File: src/rtl/hazard_pkg.sv
// Shared definitions for the pipeline hazard controller: stage indices,
// FSM state encoding and the per-stage stall/flush vector type.
package hazard_pkg;

  localparam int STG_PC    = 0;
  localparam int STG_IFID  = 1;
  localparam int STG_IDEX  = 2;
  localparam int STG_EXMEM = 3;
  localparam int STG_MEMWB = 4;
  localparam int NSTAGE    = 5;

  typedef enum logic [1:0] {
    HZ_RUN     = 2'd0,
    HZ_EX_BUSY = 2'd1,
    HZ_DISCARD = 2'd2
  } hz_state_e;

  typedef logic [NSTAGE-1:0] stage_vec_t;

  function automatic stage_vec_t stg(input int idx);
    stage_vec_t v;
    v      = '0;
    v[idx] = 1'b1;
    return v;
  endfunction

  // Stall/flush patterns shared by several arbitration outcomes
  localparam stage_vec_t SV_ALL      = '1;
  localparam stage_vec_t SV_EX_STALL = stg(STG_PC) | stg(STG_IFID) | stg(STG_IDEX);
  localparam stage_vec_t SV_EX_FLUSH = stg(STG_EXMEM);
  localparam stage_vec_t SV_BR_FLUSH = stg(STG_IFID) | stg(STG_IDEX);
  localparam stage_vec_t SV_LU_STALL = stg(STG_PC) | stg(STG_IFID);
  localparam stage_vec_t SV_LU_FLUSH = stg(STG_IDEX);
  localparam stage_vec_t SV_IF_STALL = stg(STG_PC);
  localparam stage_vec_t SV_IF_FLUSH = stg(STG_IFID);

endpackage

File: src/rtl/load_use_detect.sv
// Combinational load-use hazard detection between the load in EX and the
// instruction in ID; legacy mode bubbles after every load.
module load_use_detect #(
  parameter int REG_AW         = 5,
  parameter int LOAD_USE_CHECK = 1
) (
  input  logic [REG_AW-1:0] id_rs1_addr,
  input  logic [REG_AW-1:0] id_rs2_addr,
  input  logic              id_rs1_used,
  input  logic              id_rs2_used,
  input  logic [REG_AW-1:0] ex_rd_addr,
  input  logic              ex_reg_w,
  input  logic              ex_mem_r,
  output logic              hazard
);

  logic rs1_hit;
  logic rs2_hit;
  logic true_dep;

  assign rs1_hit  = id_rs1_used && (id_rs1_addr == ex_rd_addr);
  assign rs2_hit  = id_rs2_used && (id_rs2_addr == ex_rd_addr);
  // x0 is never a real destination, so a load to x0 creates no dependency
  assign true_dep = ex_mem_r && ex_reg_w && (ex_rd_addr != '0) && (rs1_hit || rs2_hit);

  assign hazard = (LOAD_USE_CHECK != 0) ? true_dep : ex_mem_r;

endmodule

File: src/rtl/pipe_hazard_ctrl.sv
// Hazard and stall controller for the 5-stage core: arbitrates memory waits,
// multi-cycle EX ops, taken branches and load-use, and counts stall/flush cycles.
module pipe_hazard_ctrl
  import hazard_pkg::*;
#(
  parameter int REG_AW         = 5,
  parameter int EX_LAT         = 4,
  parameter int LOAD_USE_CHECK = 1,
  parameter int CNT_W          = 32
) (
  input  logic              clk,
  input  logic              rst_n,
  input  logic [REG_AW-1:0] id_rs1_addr,
  input  logic [REG_AW-1:0] id_rs2_addr,
  input  logic              id_rs1_used,
  input  logic              id_rs2_used,
  input  logic [REG_AW-1:0] ex_rd_addr,
  input  logic              ex_reg_w,
  input  logic              ex_mem_r,
  input  logic              ex_multi,
  input  logic              branch_taken,
  input  logic              im_wait,
  input  logic              dm_wait,
  output logic [NSTAGE-1:0] stall,
  output logic [NSTAGE-1:0] flush,
  output logic              ex_done,
  output logic              im_discard,
  output logic [1:0]        hz_state,
  output logic [CNT_W-1:0]  stall_cnt,
  output logic [CNT_W-1:0]  flush_cnt
);

  // The RUN cycle that accepts the op is the first of its EX_LAT cycles
  localparam logic [3:0] CNT_LOAD = 4'(EX_LAT - 1);

  hz_state_e        state_q, state_d;
  logic [3:0]       cnt_q, cnt_d;
  logic [CNT_W-1:0] stall_cnt_q, flush_cnt_q;
  stage_vec_t       stall_c, flush_c;
  logic             ex_done_c, im_discard_c;
  logic             lu_hazard;

  load_use_detect #(
    .REG_AW         (REG_AW),
    .LOAD_USE_CHECK (LOAD_USE_CHECK)
  ) u_lud (
    .id_rs1_addr (id_rs1_addr),
    .id_rs2_addr (id_rs2_addr),
    .id_rs1_used (id_rs1_used),
    .id_rs2_used (id_rs2_used),
    .ex_rd_addr  (ex_rd_addr),
    .ex_reg_w    (ex_reg_w),
    .ex_mem_r    (ex_mem_r),
    .hazard      (lu_hazard)
  );

  always_comb begin
    state_d      = state_q;
    cnt_d        = cnt_q;
    stall_c      = '0;
    flush_c      = '0;
    ex_done_c    = 1'b0;
    im_discard_c = 1'b0;
    if (dm_wait) begin
      stall_c = SV_ALL;
    end else begin
      case (state_q)
        HZ_EX_BUSY: begin
          // cnt holds the EX cycles still to go, including this one
          if (cnt_q > 4'd1) begin
            stall_c = SV_EX_STALL;
            flush_c = SV_EX_FLUSH;
            cnt_d   = cnt_q - 4'd1;
          end else begin
            ex_done_c = 1'b1;
            cnt_d     = '0;
            state_d   = HZ_RUN;
          end
        end
        HZ_DISCARD: begin
          stall_c      = SV_IF_STALL;
          flush_c      = SV_IF_FLUSH;
          im_discard_c = 1'b1;
          if (!im_wait) state_d = HZ_RUN;
        end
        default: begin
          if (branch_taken) begin
            flush_c = SV_BR_FLUSH;
            if (im_wait) state_d = HZ_DISCARD;
          end else if (ex_multi) begin
            stall_c = SV_EX_STALL;
            flush_c = SV_EX_FLUSH;
            cnt_d   = CNT_LOAD;
            state_d = HZ_EX_BUSY;
          end else if (lu_hazard) begin
            stall_c = SV_LU_STALL;
            flush_c = SV_LU_FLUSH;
          end else if (im_wait) begin
            stall_c = SV_IF_STALL;
            flush_c = SV_IF_FLUSH;
          end
        end
      endcase
    end
  end

  always_ff @(posedge clk or negedge rst_n) begin
    if (!rst_n) begin
      state_q     <= HZ_RUN;
      cnt_q       <= '0;
      stall_cnt_q <= '0;
      flush_cnt_q <= '0;
    end else begin
      state_q <= state_d;
      cnt_q   <= cnt_d;
      if (|stall_c) stall_cnt_q <= stall_cnt_q + CNT_W'(1);
      if (|flush_c) flush_cnt_q <= flush_cnt_q + CNT_W'(1);
    end
  end

  // Outputs are forced quiet while reset is held, whatever the inputs do
  assign stall      = rst_n ? stall_c : '0;
  assign flush      = rst_n ? flush_c : '0;
  assign ex_done    = rst_n & ex_done_c;
  assign im_discard = rst_n & im_discard_c;
  assign hz_state   = state_q;
  assign stall_cnt  = stall_cnt_q;
  assign flush_cnt  = flush_cnt_q;

endmodule

File: config.mk
export PLATFORM = asap7
export DESIGN_NAME = pipe_hazard_ctrl
export DESIGN_NICKNAME = d
export VERILOG_FILES = /design/src/rtl/hazard_pkg.sv /design/src/rtl/load_use_detect.sv /design/src/rtl/pipe_hazard_ctrl.sv
export SDC_FILE = /design/constraint.sdc
export NUM_CORES = 1
export LEC_CHECK = 0
export BUFFER_PORTS_ARGS = -buffer_cell BUFx2_ASAP7_75t_R
export CAP_MARGIN = 20
export CORE_UTILIZATION = 51
export CORNER = BC
export DETAILED_ROUTE_END_ITERATION = 6
export PLACE_DENSITY = 0.89
export SKIP_LAST_GASP = 1
export SLEW_MARGIN = 25
export SYNTH_ARGS = -nofsm -noshare
export SYNTH_HDL_FRONTEND = slang
export SYNTH_SLANG_ARGS = --single-unit
File: constraint.sdc
# times in ps, capacitances in fF
create_clock -name clk -period 785 [get_ports clk]
set_input_delay 0 -clock clk [delete_from_list [all_inputs] [get_ports clk]]
set_output_delay 0 -clock clk [all_outputs]
set_load 1 [all_outputs]
After elaboration in Yosys (flattened, before gate mapping)
Cells that the tools add are included.

word-level totals
  register bits after elaboration = 70
  output and inout bits = 78
  RAM bits = 0
  memories = 0
  logic and storage cells = 64
  input port bits = 25
  memory bits (read-only) = 0
  latch bits = 0

cells by class
  muxes and demuxes = 31
  multipliers = 0
  eq/ne operators = 8
  add/sub/neg operators = 3
  reductions and logical operators = 13
  $lt $le $gt $ge = 1
  shift operators = 0
  div/mod/pow operators = 0
  bitwise logic cells = 4

operators by type and width
  kind                                                                              count
  32-bit by 1-bit adder with 32-bit output (second input constant)                  2
  4-bit 2-to-1 mux                                                                  6
  5-bit 2-to-1 mux                                                                  4
  5-bit one-hot mux with 2 select lines                                             2
  2-bit 2-to-1 mux                                                                  7
  3-bit 2-to-1 mux                                                                  4
  5-bit equality test                                                               2
  5-bit OR reduction                                                                2
  4-bit one-hot mux with 2 select lines                                             1
  1-bit 2-to-1 mux                                                                  6
  1-bit logical AND                                                                 5
  5-bit AND reduction                                                               1
  5-bit nonzero test                                                                1
  4-bit by 1-bit greater-than comparator with 1-bit output (second input constant)  1
  2-bit != test (second input constant)                                             2
  4-bit by 1-bit != test with 1-bit output (second input constant)                  1
  2-bit one-hot mux with 2 select lines                                             1
  4-bit AND reduction                                                               1
  4-bit nonzero test                                                                1
  4-bit by 1-bit subtractor with 4-bit output (second input constant)               1
  1-bit bitwise AND                                                                 2
  2-bit by 1-bit equality test with 1-bit output (second input constant)            1
  2-bit equality test (second input constant)                                       1
  2-bit by 1-bit != test with 1-bit output (second input constant)                  1
  3 further kinds                                                                   4

Longest topological paths before layout
Gate-level depths: netlist (run 1).

  depth after elaboration = 10
  mapped depth = 10
  depth with buffers taken out = 7

Cells and area by module
From an unflattened synthesis (run 1), not the netlist that was laid out.

unflattened totals
  cell total of the unflattened synthesis = 394
  area, all modules = 59.122 um^2

by module, submodules not included
  module            cells each  sequential area each (um^2)  instances  area an instance (um^2)
  pipe_hazard_ctrl  377         26.536                       1          56.716
  load_use_detect   17          0.000                        1          2.406

Worst setup path before layout (run 1)
No wires, ideal clock.

  kind = register to register
  start point = reg stall_cnt_q[0] (netlist: stall_cnt[0])
  end point = reg stall_cnt_q[24] (netlist: stall_cnt[24])
  required time = 769.7 ps
  arrival time = 246.9 ps
  slack = 522.9 ps
  cell stages (with the launch flop) = 9
  setup time = 15.3 ps
  clock period less this slack = 262.1 ps
  cells stage by stage = DFFASRHQNx1 OR3x2 OR4x1 OR5x1 OR2x2 AO21x2 BUFx6f OR5x1 XNOR2x1

on the way
  cells in the longest elaborated chain, start to end = 1

RTL lines
  element                                   line                     RTL
  start: declaration                        pipe_hazard_ctrl.sv:38   logic [CNT_W-1:0] stall_cnt_q, flush_cnt_q;
  start signal: assignment                  pipe_hazard_ctrl.sv:116  if (|stall_c) stall_cnt_q <= stall_cnt_q + CNT_W'(1);
  32-bit by 1-bit adder with 32-bit output  pipe_hazard_ctrl.sv:116

Every way passes these cells.
A chain may end at the register's enable or synchronous reset.

Final worst setup path (run 1)
  start point = reg state_q[0] (netlist: hz_state[0])
  end point = reg flush_cnt_q[5] (netlist: flush_cnt[5])

on the way
  cells in the longest elaborated chain, start to end = 4
  elaborated cells between the ends (all ways) = 5
  those cells by class = eq/ne (2); mux (2); reduce/logical (1)

RTL lines
  element                                                                                line                     RTL
  start: declaration                                                                     pipe_hazard_ctrl.sv:36   hz_state_e state_q, state_d;
  start signal: assignment                                                               pipe_hazard_ctrl.sv:114  state_q <= state_d;
  2-bit equality test or 2-bit by 1-bit equality test with 1-bit output (tied branches)  pipe_hazard_ctrl.sv:67   case (state_q)
  5-bit one-hot mux with 2 select lines *                                                pipe_hazard_ctrl.sv:67
  5-bit 2-to-1 mux *                                                                     pipe_hazard_ctrl.sv:64   if (dm_wait) begin
  5-bit OR reduction *                                                                   pipe_hazard_ctrl.sv:117  if (|flush_c) flush_cnt_q <= flush_cnt_q + CNT_W'(1);
  end signal: assignment                                                                 pipe_hazard_ctrl.sv:117
  end: declaration                                                                       pipe_hazard_ctrl.sv:38

Every way passes the cells marked *; elsewhere a longest branch is shown, timed or not.

==> impl_metrics.py, run 1 <==
metrics = {
    "outcome": {
        "status": "finished clean",
    },
    "route": {
        "drt_iter0_drc": 65,
        "first_pass_iters": 4,
        "routed-wl-m4_um": 120,
        "wl_per_cell_um": 1.75,
        "wl_m3_um": 594,
        "final_antenna_net_count": 0,
        "post_drt_via_cell_ratio": 6.36,
        "wl_m2_um": 379,
        "post-route-drc-count": 0,
        "drt-total-wl_um": 1150,
        "num_vias": 4167,
    },
    "layout": {
        "syn_to_final_growth_pct": 24.1,
        "drive_gt1_share_pct": 39.2,
        "final_util_pct": 64.9,
        "finish.net_count": 597,
        "final_common_cell": "BUFx2",
        "fillers": 530,
        "diodes": 0,
        "layout_common_cells": "BUFx2, INVx1, DFFASRHQNx1, TIEHIx1, XNOR2x2",
        "post-route-cell-area_um2": 73.1,
    },
    "worst_setup_path": {
        "required_ps": 818,
        "cp-end-kind": "register",
        "arrival_ps": 339,
        "critPathBufInv": 1,
        "cp_max_fo": 29,
        "max_stage_delay_ps": 67,
        "crit_chain": "INVx3 -> AND3x1 -> OR3x2 -> AO211x2 -> OAI21x1 -> NOR3x1 -> XNOR2x2",
        "critPathLaunchType": "register",
        "crit_type": "reg -> reg",
        "path_delay_family": "simple AND/OR/NAND/NOR gates",
        "cp_slowest_cell": "DFFASRHQNx1",
    },
    "pwr": {
        "total_power_mw": 0.488,
        "cellLeakagePower_nw": 38.0,
        "vdd_drop_max_uv": 3290,
        "powerDensity_mw_per_mm2": 6680,
    },
    "floorplan": {
        "io_pins": 103,
        "start_util_pct": 52.3,
        "die_h_um": 12.7,
        "die-area_um2": 162,
        "die_x_um": 12.7,
        "num_rows": 39,
        "core_um2": 113,
    },
    "timing": {
        "drv_slew": 0,
        "finalCriticalPeriod_ps": 307,
        "max-slew-margin-rel_pct": 45.7,
        "whs_ps": 1.35,
        "setup_viol": 0,
        "finalCritPeriodShare_pct": 39.1,
        "tightest_slew_ps": 174,
        "final_hold_viol_count": 0,
        "setup-tns-final_ps": 0,
        "fmax_mhz": 3260,
        "rsz0062_at_grt": "false",
        "fin_skew_ps": 3.21,
    },
    "logic_synthesis": {
        "synth_cell_type_count": 35,
        "synth_top_area_share_pct": 45.1,
        "synth.yosys.seq_area_share_pct": 45.1,
        "synth-seq-cells": 70,
        "yosys.area_share.adder_pct": 0.446,
        "ys_async_sr_fraction_pct": 100,
        "synth_compound_area_share_pct": 5.60,
        "synth_comb_area_leader": "simple AND/OR/NAND/NOR gates",
        "synth_area_leaders": "DFFASRHQNx1, XNOR2x2, INVx1, OR4x1, OR5x1",
        "synth_xor_xnor_area_share_pct": 19.5,
        "synth_ff_type": "DFFASRHQNx1",
        "synth-simple-area-share_pct": 21.3,
        "synth_top_area_cell": "DFFASRHQNx1",
        "syn_inst": 393,
        "avgSynthCellArea_um2": 0.150,
        "netlist_area_um2": 58.9,
        "synth_warnings": 1,
    },
    "grt": {
        "grt_pass1_vias": 3975,
        "grt_max_degree": 64,
        "grt_overflow": 0,
        "grt_pass1_wl_um": 1870,
        "grt.total_usage_pct": 8.73,
    },
    "min_path": {
        "hold_path_class": "in -> async",
    },
    "job": {
        "max_cap_viol_count": 0,
    },
    "clock_network": {
        "cts_root_buffer": "BUFx4",
        "cts_tree": "done",
        "clk_latency_ps": 46,
        "cts-htree-levels": 3,
        "clock_sinks": 70,
        "ctsResizeCount": 0,
        "cts_made_buffers": 9,
        "clk_pin_slew_worst_paths_ps": 17,
        "clockBufferDepth": 2,
        "post-cts-setup-buffer-count": 0,
    },
    "place": {
        "placed_area_um2": 70.4,
        "place.port_buffers": 100,
        "dp_hpwl_um": 886,
        "place.gp.congestion": 0.551,
    },
}
final timing paths:
check                      slack (ps)  cells after the start                   endpoint                     from
max                               478                      7   flush_cnt[5]$_DFFE_PN0P_  hz_state[0]$_DFFE_PN0P_
min                                 1                      5  flush_cnt[15]$_DFFE_PN0P_                    rst_n
min in group clk                    2                      5    hz_state[0]$_DFFE_PN0P_                 ex_multi
min reg2reg                        43                      1       cnt_q[3]$_DFFE_PN0P_     cnt_q[3]$_DFFE_PN0P_
max in group asynchronous         716                      5  stall_cnt[13]$_DFFE_PN0P_                    rst_n
max reg2reg                       478                      7   flush_cnt[5]$_DFFE_PN0P_  hz_state[0]$_DFFE_PN0P_
sequential cells by signal, indices dropped and copies added (netlist names):
register and count:
flush_cnt 32, stall_cnt 32, cnt_q 4, hz_state 2
where the power goes:
part           switching [mW]  internal (mW)  leakage (nW)
Combinational          0.0876          0.107          28.5
Sequential             0.0379          0.154          8.06
Clock                  0.0473         0.0546          1.48
through the flow:
stage / worst slack [ps] / instances
floorplan: 523 / 463
global placement: 495 / 628
detailed placement: 488 / 628
CTS: 486 / 655
global route: 473 / 655
finish: 478 / 655
per-layer routing:
layer  track usage (%)  up-vias  share of wire (%)
M4                3.50       69                 10
M6                   0        0                  0
M5                3.14        0                4.5
M1                   -     1557                  -
M3                18.4      289                 52
M7                   0        -                  0
M2                17.7     2252                 33
cells in the mapped netlist, drive strengths merged, types with 6 or more instances:
cell	count
INV	78
NOR2	13
XNOR2	71
AND3	8
AO21	15
OR4	24
AND4	7
AND2	13
DFFASRHQN	70
NAND2	6
OR3	25
OR5	18
BUF	14
area by class of cell:
| cell class | instances | area, um2 | area share, % |
|---|---|---|---|
| clock buffers | 14 | 1.71 | 2.33 |
| clock inverters | 2 | 0.146 | 0.200 |
| flip-flops and latches | 70 | 26.5 | 36.3 |
| multi-input cells | 229 | 27.6 | 37.8 |
| tie cells | 72 | 3.15 | 4.31 |
| inverters | 78 | 3.46 | 4.73 |
| well taps | 78 | 2.27 | 3.11 |
| repair buffers | 112 | 8.18 | 11.2 |
cell families (layout without fill, tap and decap cells):
group / count (synthesis) / in the layout
XOR/XNOR: 71 / 71
AO/OA/AOI/OAI: 31 / 31
adder cells (fa/ha/maj): 2 / 2
other: 2 / 72
buffers and inverters: 92 / 206
flip-flops: 70 / 70
AND/OR/NAND/NOR: 125 / 125
tightest hold or removal path, cell delays in order:
cell and delay, ps:
BUFx2 10, BUFx2 11, BUFx2 11, BUFx2 14
BUFx2 24
timing repair:
action	CTS	global route
endpoints found under the hold margin	13	0
hold buffers	11	0
endpoints found under the setup margin	0	0
No activity file was read; power rests on OpenSTA's default activity.
==> run 2: changes to the inputs <==
Settings changed: ABC_AREA set to 1, PLACE_DENSITY 0.89 to 0.9.
Clock period 785 ps to 278 ps, I/O delays scaled along.
==> run 2 against run 1 <==
Setup slack worse by 470 ps. Sequential share of layout area down 6.5 points. Clock-buffer cell count unchanged. Critical path depth up 6. Hold slack better by 0.11 ps. Final cell count up 29%. Register-to-register slack worse by 470 ps. Clock skew down 0.32 ps. Sequential cell count unchanged. Sequential power rose to 3.3 times the previous value.
==> impl_metrics.py, run 2 <==
metrics = {
    "pwr": {
        "cellLeakagePower_nw": 51.8,
        "powerDensity_mw_per_mm2": 23500,
        "pwr-share-seq_pct": 30.6,
        "p_int_mw": 1.21,
        "combPwrFrac_pct": 55.5,
        "p_switching_mw": 0.886,
        "netSwitchingFraction_pct": 42.3,
        "p_clk_share_pct": 13.9,
        "vdd_drop_max_uv": 6030,
    },
    "route": {
        "num_vias": 5336,
        "drt_iter0_drc": 114,
        "drt-total-wl_um": 1420,
        "post-route-drc-count": 0,
        "wl_per_cell_um": 1.68,
        "final_antenna_net_count": 0,
        "first_pass_iters": 3,
        "post_drt_via_cell_ratio": 6.30,
    },
    "timing": {
        "finalCritPeriodShare_pct": 95.9,
        "fin_skew_ps": 2.89,
        "setup-tns-final_ps": 0,
        "fin_ws_ps": 11.3,
        "rsz0062_at_grt": "false",
        "finalCriticalPeriod_ps": 267,
        "drv_slew": 0,
        "max-slew-margin-rel_pct": 66.6,
        "tightest_slew_ps": 107,
        "fmax_mhz": 3750,
        "setup_viol": 0,
        "final_hold_viol_count": 0,
    },
    "worst_setup_path": {
        "cp_slowest_cell": "DFFASRHQNx1",
        "rr_endpoint": "stall_cnt[11]$_DFFE_PN0P_",
        "critPathBufInv": 4,
        "crit_start": "hz_state[1]$_DFFE_PN0P_",
        "max_stage_delay_ps": 40,
        "required_ps": 311,
        "r2r_setup_slack_ps": 11,
        "cp-end-kind": "register",
        "reg2reg_from": "hz_state[1]$_DFFE_PN0P_",
        "path_depth": 13,
        "reg2reg_depth": 13,
        "crit_chain": "BUFx3 -> NOR2x2 -> NOR2x2 -> NAND2x2 -> INVx2 -> AOI21x1 -> NAND2x1 -> AOI21x1 -> NAND2x2 -> BUFx3 -> BUFx6f -> AND2x2 -> XOR2x2",
        "arrival_ps": 300,
        "critPathLaunchType": "register",
        "path_delay_family": "simple AND/OR/NAND/NOR gates",
        "endpoint": "stall_cnt[11]$_DFFE_PN0P_",
        "crit_type": "reg -> reg",
        "cp_max_fo": 13,
    },
    "grt": {
        "grt_overflow": 0,
        "grt_pass1_wl_um": 2360,
        "grt.total_usage_pct": 9.26,
        "grt_max_degree": 30,
        "grt_pass1_vias": 5145,
    },
    "clock_network": {
        "clock_sinks": 70,
        "clk_pin_slew_worst_paths_ps": 16,
        "cts_tree": "done",
        "cts-htree-levels": 3,
        "clockBufferDepth": 2,
        "clk_latency_ps": 47,
        "cts_made_buffers": 9,
        "cts_root_buffer": "BUFx4",
    },
    "layout": {
        "finish.net_count": 779,
        "final_common_cell": "BUFx2",
        "fillers": 746,
        "drive_gt1_share_pct": 31.1,
        "syn_to_final_growth_pct": 20.7,
        "layout_common_cells": "BUFx2, INVx1, NOR2x1",
        "diodes": 0,
    },
    "logic_synthesis": {
        "synth.yosys.seq_area_share_pct": 36.0,
        "synth_cell_type_count": 35,
        "ys_top_cells_by_count": "INVx1, NOR2x1, DFFASRHQNx1",
        "netlist_area_um2": 73.8,
        "ys_async_sr_fraction_pct": 100,
        "syn_inst": 568,
        "synth_area_leaders": "DFFASRHQNx1, XOR2x2, NOR2x1, INVx1, AND3x1",
        "synth_warnings": 1,
        "synth_most_common_cell": "INVx1",
        "avgSynthCellArea_um2": 0.130,
        "synth_top_area_share_pct": 36.0,
        "synth-seq-cells": 70,
        "synth_ff_type": "DFFASRHQNx1",
        "synth_top_area_cell": "DFFASRHQNx1",
    },
    "outcome": {
        "status": "finished clean",
    },
    "floorplan": {
        "start_util_pct": 51.8,
        "die-area_um2": 197,
        "die_h_um": 14.0,
        "io_pins": 103,
        "num_rows": 44,
        "core_um2": 142,
        "die_x_um": 14.0,
    },
    "place": {
        "place.port_buffers": 100,
        "place.gp.congestion": 0.574,
        "dpl_worst_slack_ps": 3.84,
        "dp_hpwl_um": 1110,
    },
    "min_path": {
        "hold_path_class": "in -> reg",
    },
    "job": {
        "max_cap_viol_count": 0,
    },
}
## run 2: cell types whose count changed in the layout (fill, tap and decap cells not counted), sizes merged, moves of 20 or more
cell,previous run,this run
AND3,8,42
OR3,25,1
NAND2,6,45
XNOR2,71,4
XOR2,0,52
OR4,24,4
AOI21,4,26
OAI21,3,23
NOR2,13,87
INV,80,105
## run 2: repair_timing
| action | in CTS | in global routing |
|---|---|---|
| endpoints found under the hold margin | 35 | 0 |
| hold buffers | 6 | 0 |
| setup endpoints to repair | 1 | 0 |
| setup buffers | 4 | 0 |
| resized for setup | 0 | 0 |
## run 2: worst register-to-register path, stage delays in order (launching register included)
cell and delay [ps]:
DFFASRHQNx1 40, BUFx3 20, NOR2x2 14, NOR2x2 14, NAND2x2 11, INVx2 9
AOI21x1 13, NAND2x1 12, AOI21x1 22, NAND2x2 12, BUFx3 20, BUFx6f 20
AND2x2 23, XOR2x2 24
## run 2: cells by family after synthesis
kind of cell              synth area share, %
and+or+nand+nor                          30.5
buffers and inverters                    8.44
AOI/OAI and AO/OA                        12.7
DFF                                      36.0
xor gates and xnor gates                 12.3
other                                   0.119
## run 2: how the worst min path moves through the flow
stage / end / depth (start not counted) / start / slack, ps
5_1_grt: hz_state[1]$_DFFE_PN0P_ / 4 / branch_taken / 0.1
6_report: hz_state[1]$_DFFE_PN0P_ / 4 / branch_taken / 1
3_3_place_gp: stall_cnt[31]$_DFFE_PN0P_ / 1 / rst_n / 23
2_1_floorplan: cnt_q[0]$_DFFE_PN0P_ / 0 / rst_n / -17
3_5_place_dp: stall_cnt[31]$_DFFE_PN0P_ / 1 / rst_n / 24
4_1_cts: hz_state[1]$_DFFE_PN0P_ / 4 / branch_taken / 0.2
## run 2: metal layers
layer / routed length, um / part of all wire, % / track usage, % / vias to the layer above
M7: 0 / 0 / 0 / -
M6: 0 / 0 / 0 / 0
M5: 48 / 3.4 / 2.80 / 0
M4: 168 / 12 / 2.93 / 60
M3: 702 / 49 / 18.8 / 329
M2: 503 / 35 / 20.6 / 2881
M1: - / - / - / 2066
## run 2: final cells by class
cell class,instances,area (um2),share of cell area [%]
Clock inverter,2,0.146,0.164
Timing Repair Buffer,123,9.39,10.5
Tap cell,88,2.57,2.88
Sequential cell,70,26.5,29.8
Clock buffer,14,1.75,1.96
Multi-Input combinational cell,375,40.9,45.9
Tie cell,72,3.15,3.54
Inverter,103,4.59,5.16
## run 2: power by group through the flow
stage	Sequential, mW	Combinational [mW]	Clock, mW
after detailed placement	0.655	1.14	0
after CTS	0.640	1.17	0.295
final	0.641	1.16	0.291
after global routing	0.649	1.22	0.307
after global placement	0.653	1.13	0
after floorplan	0.636	0.913	0
## run 2: stage by stage
stage	area [um2]	util, %	power, mW	hold slack [ps]	std cells
after global placement	86.3	60.6	1.78	23.1	821
after global routing	89.0	62.5	2.17	0.146	847
after detailed placement	86.3	60.6	1.79	24.3	821
final	89.0	62.5	2.09	1.46	847
after floorplan	76.8	-	1.55	-16.9	638
after CTS	89.0	62.5	2.10	0.219	847
==> run 3: changes to the inputs <==
Settings changed: PLACE_DENSITY 0.9 to 0.87.
Clock period 278 ps to 320 ps, I/O delays scaled along.
==> run 3 against run 2 <==
Hold slack gained 0.41 ps. Highest routed layer unchanged. Via count rose by 1.8%. Register-to-register slack improved by 33 ps. Sequential cell count unchanged. Global-route usage hardly changed. Combinational power shrank 13%. Sequential share of layout area increased by 0.20 points. Critical path type is now reg -> out. Utilization fell by 0.41 points. First-iteration DRC count decreased by 2.6%. Sequential power decreased by 13%. Routed wire length increased by 3.9%.
==> impl_metrics.py, run 3 (synthesized netlist as in run 2, its figures left out) <==
metrics = {
    "clock_network": {
        "cts_tree": "done",
        "clk_pin_slew_worst_paths_ps": 16,
        "cts-htree-levels": 3,
        "ctsResizeCount": 0,
        "clk_latency_ps": 46,
        "clock_sinks": 70,
        "cts_root_buffer": "BUFx4",
        "cts_made_buffers": 9,
        "clockBufferDepth": 2,
    },
    "worst_setup_path": {
        "cp-end-kind": "output port",
        "cp_slowest_cell": "DFFASRHQNx1",
        "critPathBufInv": 4,
        "crit_chain": "BUFx6f -> NOR2x2 -> NOR2x2 -> NAND2x2 -> INVx2 -> AOI21x1 -> NAND2x1 -> AOI21x1 -> NAND2x2 -> BUFx3 -> AND2x2 -> BUFx2",
        "cp_max_fo": 7,
        "path_delay_family": "simple AND/OR/NAND/NOR gates",
        "critPathLaunchType": "register",
        "crit_type": "reg -> out",
        "max_stage_delay_ps": 43,
        "required_ps": 320,
        "arrival_ps": 295,
    },
    "route": {
        "drt-total-wl_um": 1480,
        "first_pass_iters": 4,
        "final_antenna_net_count": 0,
        "post_drt_via_cell_ratio": 6.43,
        "post-route-drc-count": 0,
        "wl_m3_um": 733,
        "drt_iter0_drc": 111,
        "num_vias": 5430,
        "routed-wl-m4_um": 182,
        "wl_per_cell_um": 1.75,
        "wl_m2_um": 500,
        "maxUsedRoutingLayer": "M5",
    },
    "timing": {
        "rsz0062_at_grt": "false",
        "finalCriticalPeriod_ps": 295,
        "setup-tns-final_ps": 0,
        "setup_viol": 0,
        "final_hold_viol_count": 0,
        "drv_slew": 0,
        "tightest_slew_ps": 122,
        "fin_skew_ps": 2.60,
        "fmax_mhz": 3390,
        "max-slew-margin-rel_pct": 61.8,
        "finalCritPeriodShare_pct": 92.3,
    },
    "grt": {
        "grt.total_usage_pct": 9.27,
        "grt_pass1_wl_um": 2360,
        "grt_pass1_vias": 5194,
        "grt_overflow": 0,
        "grt_max_degree": 45,
    },
    "layout": {
        "layout_common_cells": "BUFx2, INVx1, NOR2x1",
        "final_util_pct": 62.1,
        "diodes": 0,
        "stdcell_count": 845,
        "final_common_cell": "BUFx2",
        "drive_gt1_share_pct": 30.8,
        "finish.net_count": 779,
        "fillers": 757,
        "syn_to_final_growth_pct": 19.9,
    },
    "floorplan": {
        "core_um2": 142,
        "die_h_um": 14.0,
        "io_pins": 103,
        "die-area_um2": 197,
        "die_x_um": 14.0,
        "num_rows": 44,
        "start_util_pct": 51.8,
    },
    "pwr": {
        "total_power_mw": 1.78,
        "cellLeakagePower_nw": 51.0,
        "vdd_drop_max_uv": 5810,
        "powerDensity_mw_per_mm2": 20100,
    },
    "place": {
        "dp_hpwl_um": 1140,
        "place.gp.congestion": 0.563,
        "place_inst": 818,
        "place.port_buffers": 100,
    },
    "job": {
        "max_cap_viol_count": 0,
    },
    "outcome": {
        "status": "finished clean",
    },
    "min_path": {
        "hold_path_class": "in -> reg",
    },
}
## run 3: cell count changes in the layout (fill, tap and decap cells not counted), sizes merged
cell / before / now
INV: 105 / 104
BUF: 137 / 135
NAND2: 45 / 46
## run 3: cell type report
type | count | area [um2] | area share [%]
repair buffers | 122 | 9.17 | 10.4
multi-input cells | 376 | 41.0 | 46.3
tie cells | 72 | 3.15 | 3.56
clock buffers | 13 | 1.37 | 1.55
flip-flops and latches | 70 | 26.5 | 30.0
inverters | 103 | 4.59 | 5.19
well taps | 88 | 2.57 | 2.90
clock inverters | 1 | 0.0729 | 0.0824
## run 3: power by group
group,switching (mW),internal (mW),leakage [nW]
clock,0.111,0.101,1.09
sequential,0.103,0.453,8.38
combinational,0.556,0.457,41.6
total,0.771,1.01,51.0
## run 3: layer usage
layer	up-vias	global-route usage [%]
M7	-	0
M1	2063	-
M4	75	3.50
M6	0	0
M3	352	19.1
M2	2940	19.2
M5	0	3.46
## run 3: through the flow
step                hold slack (ps)  area [um2]  setup WS, ps
floorplan                     -16.9        76.8          69.0
global placement               18.6        85.9          31.8
detailed placement             20.2        85.9          22.3
CTS                           0.156        88.0          4.21
global route                   2.04        88.5          13.9
finish                         1.87        88.5          24.7
## run 3: final timing paths
check,depth (start not counted),endpoint,startpoint,slack [ps]
max in group asynchronous,4,flush_cnt[13]$_DFFE_PN0P_,rst_n,272
max,12,stall[0],hz_state[1]$_DFFE_PN0P_,25
min reg2reg,1,cnt_q[3]$_DFFE_PN0P_,cnt_q[3]$_DFFE_PN0P_,39
min,5,cnt_q[0]$_DFFE_PN0P_,ex_multi,2
min in group asynchronous,4,stall_cnt[21]$_DFFE_PN0P_,rst_n,7
max reg2reg,13,stall_cnt[25]$_DFFE_PN0P_,hz_state[1]$_DFFE_PN0P_,44
## run 3: worst register-to-register path, stage by stage, from the launching register on
cell         delay (ps)
DFFASRHQNx1          43
BUFx6f               18
NOR2x2               13
NOR2x2               15
NAND2x2              12
INVx2                10
AOI21x1              23
NAND2x1              15
AOI21x1              27
NAND2x2              17
BUFx3                19
BUFx3                22
NAND2x2              12
XOR2x1               16
## run 3: repair_timing
| item | in CTS | in global routing |
|---|---|---|
| cloned | 0 | 1 |
| pin swaps | 1 | 1 |
| hold buffers | 7 | 0 |
| endpoints found under the hold margin | 32 | 0 |
| endpoints found under the setup margin | 1 | 1 |
| setup buffers | 1 | 4 |
